## config.mk

```make
export PLATFORM = asap7
export DESIGN_NAME = instr_fetch
export DESIGN_NICKNAME = d
export VERILOG_FILES = /design/src/rtl/instr_fetch.sv
export SDC_FILE = /design/constraint.sdc
export NUM_CORES = 1
export LEC_CHECK = 0
export BUFFER_PORTS_ARGS = -buffer_cell BUFx2_ASAP7_75t_R
export CORE_MARGIN = 1
export CORE_UTILIZATION = 30
export CORNER = BC
export CTS_BUF_LIST = BUFx16f_ASAP7_75t_R
export DETAILED_ROUTE_END_ITERATION = 10
export GPL_TIMING_DRIVEN = 0
export SLEW_MARGIN = 20
export SYNTH_ARGS = -nofsm -noshare
export SYNTH_HDL_FRONTEND = slang
export SYNTH_SLANG_ARGS = --single-unit
```

## constraint.sdc

```tcl
# times in ps, capacitances in fF
create_clock -name clk -period 470 [get_ports clk]
set_input_delay 94 -clock clk [delete_from_list [all_inputs] [get_ports clk]]
set_output_delay 94 -clock clk [all_outputs]
set_load 5 [all_outputs]
```

## src/rtl/instr_fetch.sv

```systemverilog
// Instruction fetch stage: owns the PC, requests words from instruction
// memory over req/ack, holds the returned word and offers it downstream with
// valid/ready. Taken-branch redirects reload the PC and squash pending work.
module instr_fetch #(
  parameter int                    ADDR_WIDTH = 32,
  parameter int                    DATA_WIDTH = 32,
  parameter logic [ADDR_WIDTH-1:0] RESET_PC   = '0,
  parameter int                    PC_STEP    = 4
) (
  input  logic                  clk,
  input  logic                  rst,
  output logic                  imem_req,
  output logic [ADDR_WIDTH-1:0] imem_addr,
  input  logic                  imem_ack,
  input  logic [DATA_WIDTH-1:0] imem_rdata,
  input  logic                  redirect_valid,
  input  logic [ADDR_WIDTH-1:0] redirect_pc,
  output logic                  instr_valid,
  input  logic                  instr_ready,
  output logic [DATA_WIDTH-1:0] instr,
  output logic [ADDR_WIDTH-1:0] instr_pc,
  output logic [5:0]            opcode,
  output logic [4:0]            rs,
  output logic [4:0]            rt,
  output logic [4:0]            rd,
  output logic [5:0]            funct,
  output logic [15:0]           imm
);

  typedef enum logic [1:0] {
    S_IDLE = 2'd0,
    S_WAIT = 2'd1,
    S_HOLD = 2'd2
  } state_t;

  state_t                state;
  state_t                state_next;
  logic [ADDR_WIDTH-1:0] pc;
  logic [ADDR_WIDTH-1:0] redirect_target;
  logic                  fetch_done;

  // Redirect targets are word aligned; the low two address bits are dropped.
  assign redirect_target = redirect_pc & ~ADDR_WIDTH'(3);

  // A fetch completes only when memory answers and no redirect discards it.
  assign fetch_done = (state == S_WAIT) && imem_ack && !redirect_valid;

  // State register with synchronous reset.
  // NOTE: sequential state is written with non-blocking assignments so every
  // flop samples pre-edge values regardless of block evaluation order.
  always_ff @(posedge clk) begin
    if (rst) state <= S_IDLE;
    else     state <= state_next;
  end

  // Next-state logic: redirect always lands in WAIT; ready only drains HOLD.
  // NOTE: state_next gets a default before the case so no latch is inferred
  // for paths that leave it unassigned.
  always_comb begin
    state_next = state;
    case (state)
      S_IDLE: state_next = S_WAIT;
      S_WAIT: begin
        if (redirect_valid)  state_next = S_WAIT;
        else if (imem_ack)   state_next = S_HOLD;
      end
      S_HOLD: begin
        if (redirect_valid || instr_ready) state_next = S_WAIT;
      end
      default: state_next = S_IDLE;
    endcase
  end

  // Output decode: request and valid come straight from the state register.
  always_comb begin
    imem_req    = (state == S_WAIT);
    instr_valid = (state == S_HOLD);
  end

  // PC and instruction register updates; reset beats redirect beats capture.
  always_ff @(posedge clk) begin
    if (rst) begin
      pc       <= RESET_PC;
      instr    <= '0;
      instr_pc <= '0;
    end else if (redirect_valid) begin
      pc <= redirect_target;
    end else if (fetch_done) begin
      instr    <= imem_rdata;
      instr_pc <= pc;
      pc       <= pc + ADDR_WIDTH'(PC_STEP);
    end
  end

  assign imem_addr = pc;

  // Field slices of the held instruction, fixed MIPS encoding.
  assign opcode = instr[31:26];
  assign rs     = instr[25:21];
  assign rt     = instr[20:16];
  assign rd     = instr[15:11];
  assign funct  = instr[5:0];
  assign imm    = instr[15:0];

endmodule

```

==> results of run 1 <==
layer usage:
layer	share of wire	wire length (um)	vias to the layer above	track usage
M1	-	-	2333	-
M2	0.41	833	3080	0.1877
M3	0.43	869	401	0.1474
M4	0.091	184	131	0.03046
M5	0.063	127	0	0.03707
M6	0	0	0	0
M7	0	0	-	0
kinds of logic (layout without fill, tap and decap cells):
group,after synthesis,in the layout,share of synthesized area
compound gates,151,151,0.2476
xor+xnor,2,2,0.005028
buf+inv,190,409,0.1584
flops,94,94,0.3939
other cells,1,4,0.0006285
simple gates,147,147,0.1944
how the worst max path moves through the flow:
stage / startpoint / endpoint / slack [ps]
after floorplan: imem_ack / instr_pc[14] / 236
after global placement: imem_ack / instr_pc[27] / 183
after detailed placement: imem_ack / instr_pc[30] / 184
after CTS: imem_ack / instr_pc[27] / 229
after global routing: imem_ack / instr_pc[27] / 222
final: state[0] / imem_req / 230
registers in the layout, summed over array words and instances, names as in the netlist:
register and cells:
imem_addr 30, instr 32, state 2, instr_pc 30
final cells by class:
class / instances / share of cell area
flip-flops and latches: 94 / 0.3001
clock buffers: 10 / 0.03512
well taps: 112 / 0.03576
inverters: 103 / 0.04933
tie cells: 4 / 0.001916
multi-input cells: 300 / 0.3407
clock inverters: 6 / 0.003672
plain buffers: 87 / 0.07136
repair buffers: 203 / 0.1620
layout by cell type (no fill, tap or decap):
cell type,n
BUFx2,286
INVx1,104
DFFHQNx1,94
OA211x2,63
NAND2x1,41
OR2x2,35
OA21x2,33
NOR2x1,16
AO32x1,16
OR4x1,14
AO21x1,14
OR3x1,10
AND3x1,10
AOI21x1,10
BUFx16f,10
AND2x2,7
OR5x1,7
INVx2,5
AO22x1,4
OAI21x1,4
TIELOx1,4
BUFx6f,2
BUFx3,2
AND4x1,2
XNOR2x1,2
NOR3x1,2
OR3x2,1
OR5x2,1
AOI221x1,1
OR4x2,1
OA31x2,1
AOI22x1,1
AOI211x1,1
AO31x2,1
OAI22x1,1
AO22x2,1
where the power goes:
part / internal, uW / switching, uW / total [uW]
sequential: 325 / 12.6 / 337
clock: 196 / 127 / 324
combinational: 72.7 / 96.5 / 169
total: 594 / 236 / 830
critical path: cells and delay by family (launching register included):
kind / cells / cell delay, ps
and+or+nand+nor: 1 / 19
buffers and inverters: 2 / 39
DFF: 1 / 47
through the flow:
stage,cell area [um2],setup WS (ps),utilization
after floorplan,69.72,236.0,-
after global routing,91.33,221.9,0.3981
after detailed placement,87.79,184.4,0.3826
after CTS,91.33,229.0,0.3981
final,91.33,229.7,0.3981
after global placement,87.79,183.0,0.3826
==> impl_metrics.tcl, run 1 <==
set metrics [dict create \
    vias 5945 \
    synthTopCellsByCount "103 x INVx1, 94 x DFFHQNx1, 83 x BUFx2, 63 x OA211x2, 41 x NAND2x1" \
    final_max_slew_viol_count 0 \
    fin_skew_ps 4.158 \
    grt_first_pass_wirelength_um 3015 \
    cts_max_level 3 \
    avgViaCountPerCell 6.469 \
    die_area_um2 296.9 \
    synth-seq-cells 94 \
    vdd_drop_max_mv 3.287 \
    cp_slowest_cell "DFFHQNx1" \
    critPathCaptureType "primary output" \
    hold_start "instr_pc[10]" \
    cts_root_buf "BUFx16f" \
    slew_headroom 0.8373 \
    power_uw 830.0 \
    syn_to_final_growth_pct 31.24 \
    synthFlopType "DFFHQNx1" \
    die_x_um 17.23 \
    setup_violations 0 \
    rr_endpoint "imem_addr[21]" \
    start_util 0.3033 \
    rsz0062_at_grt "false" \
    coreArea_um2 229.4 \
    synth.avg_cell_area_um2 0.1190 \
    postCtsSetupRepairBufs 0 \
    reg2reg_from "imem_addr[3]" \
    tns_ps 0 \
    numCtsBuffers 9 \
    fin_crit_ps 240.3 \
    drt-initial-drc-count 91 \
    detail_route.wl_per_cell_um 2.193 \
    hold_buffers 0 \
    n_antenna_cell 0 \
    status "complete, no violations" \
    min_period_over_period 0.5112 \
    drive_gt1_frac 0.5564 \
    insertion_delay_ps 40 \
    async_flop_share 0 \
    grt_pass1_vias 5530 \
    cp.arrival_ps 146 \
    pin_count 210 \
    r2r_cells 6 \
    cts_tree "built" \
    tightest_slew_ps 52.06 \
    worstSetupPathType "reg2out" \
    synthCells 585 \
    post_cts_resize_count 0 \
    fmax_ghz 4.162 \
    yosys_warnings 1 \
    ant_nets 0 \
    maxCapViolations 0 \
    synth.largest_area_cell "DFFHQNx1" \
    clk_path_buf_depth 2 \
    powerDensity_nw_per_um2 9088 \
    hold_violations 0 \
    min_path_type "reg2reg" \
    ys_seq_area_frac 0.3939 \
    hold-worst-slack_ps 51.63 \
    grt-ovfl-total 0 \
    grt_use_total 0.08164 \
    seq_area_um2 27.41 \
    cts_sinks 94 \
    wl_um 2015 \
    dp.cells 903 \
    multi_input_area_um2 31.11 \
    drc_errors 0 \
    layoutNonFillerInstCount 919 \
    synth_area_um2 69.59 \
    grt_max_degree 15 \
    nNetsFinal 871 \
    startpoint_type "flip-flop" \
    ys_top_cells_by_area "DFFHQNx1 39%, OA211x2 11%, BUFx2 8.7%, INVx1 6.5%, NAND2x1 5.2%" \
    max_stage_delay_ps 47 \
    path_cells "INVx1 > AND2x2 > BUFx2" \
    crit_path_max_fanout 6 \
    synth_top_area_frac 0.3939 \
    place_congestion 0.5524 \
    hold_depth 2 \
    r2r_setup_slack_ps 240 \
    drt-pass1-iter-count 4 \
    rows 56 \
    fillers 1236 \
    whs_endpoint "instr_pc[10]" \
    path_clk_slew_ps 12 \
    leakage_uw 0.05940 \
    cp.required_ps 376 \
    port_buffers 203 \
    ys_types 34 \
    synth.most_common_cell "INVx1" \
    die_y_um 17.23 \
    place_hpwl_um 1581 \
]
(Power assumes the default switching activity.)
==> inputs of run 2 (changes only) <==
- clock period: 470 -> 230 ps (I/O delays scaled with it)
==> impl_metrics.tcl, run 2 (same netlist as run 1, synthesis figures left out) <==
set metrics [dict create \
    place_congestion 0.5524 \
    crit_path_max_fanout 7 \
    fin_crit_ps 225.2 \
    place_hpwl_um 1581 \
    insertion_delay_ps 40 \
    final_max_slew_viol_count 0 \
    drt-initial-drc-count 117 \
    grt_use_total 0.08164 \
    tightest_slew_ps 52.21 \
    hold_buffers 0 \
    path_clk_slew_ps 10 \
    tns_ps 0 \
    cp_slowest_cell "DFFHQNx2" \
    regMostFlops "instr" \
    status "complete, no violations" \
    coreArea_um2 229.4 \
    wl_um 2012 \
    grt-ovfl-total 0 \
    layoutNonFillerInstCount 920 \
    numCtsBuffers 9 \
    cts_max_level 3 \
    setup_violations 0 \
    startpoint_type "flip-flop" \
    largest_reg_flops 32 \
    fin_skew_ps 4.415 \
    fin_area_um2 91.53 \
    clk_path_buf_depth 2 \
    rows 56 \
    cts_sinks 94 \
    drc_errors 0 \
    dp.cells 903 \
    n_antenna_cell 0 \
    hold_violations 0 \
    hold-worst-slack_ps 20.40 \
    pin_count 210 \
    die_y_um 17.23 \
    maxCapViolations 0 \
    nNetsFinal 872 \
    cts_tree "built" \
    layout_commonest_cell "BUFx2" \
    cts_root_buf "BUFx16f" \
    slew_headroom 0.8368 \
    hold_depth 3 \
    r2r_cells 6 \
    drive_gt1_frac 0.5606 \
    fmax_ghz 4.440 \
    die_x_um 17.23 \
    max_stage_delay_ps 51 \
    grt_first_pass_wirelength_um 3015 \
    vias 5939 \
    detail_route.wl_per_cell_um 2.187 \
    cp.required_ps 261 \
    leakage_uw 0.05989 \
    syn_to_final_growth_pct 31.53 \
    worstSetupPathType "reg2reg" \
    ant_nets 0 \
    avgViaCountPerCell 6.455 \
    port_buffers 203 \
    start_util 0.3033 \
    vdd_drop_max_mv 6.722 \
    powerDensity_nw_per_um2 18530 \
    min_period_over_period 0.9793 \
    grt_pass1_vias 5530 \
    dpl_cell_area_um2 87.79 \
    grt_max_degree 15 \
    min_path_type "in2reg" \
    critPathCaptureType "flip-flop" \
    die_area_um2 296.9 \
    cp.arrival_ps 256 \
    drt-pass1-iter-count 3 \
    path_cells "OR3x2 > OR5x2 > BUFx6f > OR5x1 > NAND2x1 > AO32x1" \
    layout_common_cells "285 x BUFx2, 104 x INVx1, 92 x DFFHQNx1, 63 x OA211x2, 41 x NAND2x1" \
    rsz0062_at_grt "true" \
]
## run 2: cell count changes in the layout (fill, tap and decap cells not counted), sizes merged
cell / change
BUF: +1
## run 2: timing repair
action                     in CTS  in global routing
gates resized for setup         0                  4
setup endpoints to repair       0                 13
setup buffers                   0                  1
## run 2: area by class of cell
cell class | count | area [um2]
Sequential cell | 94 | 27.44
Tie cell | 4 | 0.1750
Timing Repair Buffer | 204 | 14.94
Fill cell | 1235 | 137.9
Buffer | 87 | 6.532
Inverter | 103 | 4.505
Clock inverter | 6 | 0.3353
Tap cell | 112 | 3.266
Clock buffer | 10 | 3.208
Multi-Input combinational cell | 300 | 31.13
## run 2: layer usage
metal / vias to the layer above / track usage / wire length [um]
M1: 2335 / - / -
M2: 3074 / 0.1877 / 832
M3: 399 / 0.1474 / 870
M4: 131 / 0.03046 / 183
M5: 0 / 0.03707 / 125
M6: 0 / 0 / 0
M7: - / 0 / 0
## run 2: worst paths after layout
check	from	endpoint	slack [ps]
worst max-delay path	imem_addr[3]	imem_addr[28]	5
worst min-delay path	redirect_pc[21]	imem_addr[21]	20
worst max register to register	imem_addr[3]	imem_addr[28]	5
worst min register to register	instr_pc[10]	instr_pc[10]	52
## run 2: critical path, delay by kind of cell (launching register included)
family / cells / cell delay (ps)
flip-flops: 1 / 51
AND/OR/NAND/NOR: 4 / 128
AO/OA/AOI/OAI: 1 / 18
buffers and inverters: 1 / 17
## run 2: stage by stage
stage	power, uW	util	worst slack [ps]
after floorplan	946.1	-	19.06
after global placement	1052	0.3826	-8.985
after detailed placement	1054	0.3826	-7.621
after CTS	1707	0.3981	3.028
after global routing	1736	0.3990	-0.3784
final	1697	0.3990	4.754
## run 2: power by group
group / leakage, uW / switching [uW] / total [uW] / internal [uW]
clock: 0.00344 / 260 / 662 / 401
sequential: 0.0154 / 25.8 / 689 / 663
combinational: 0.0411 / 197 / 346 / 149
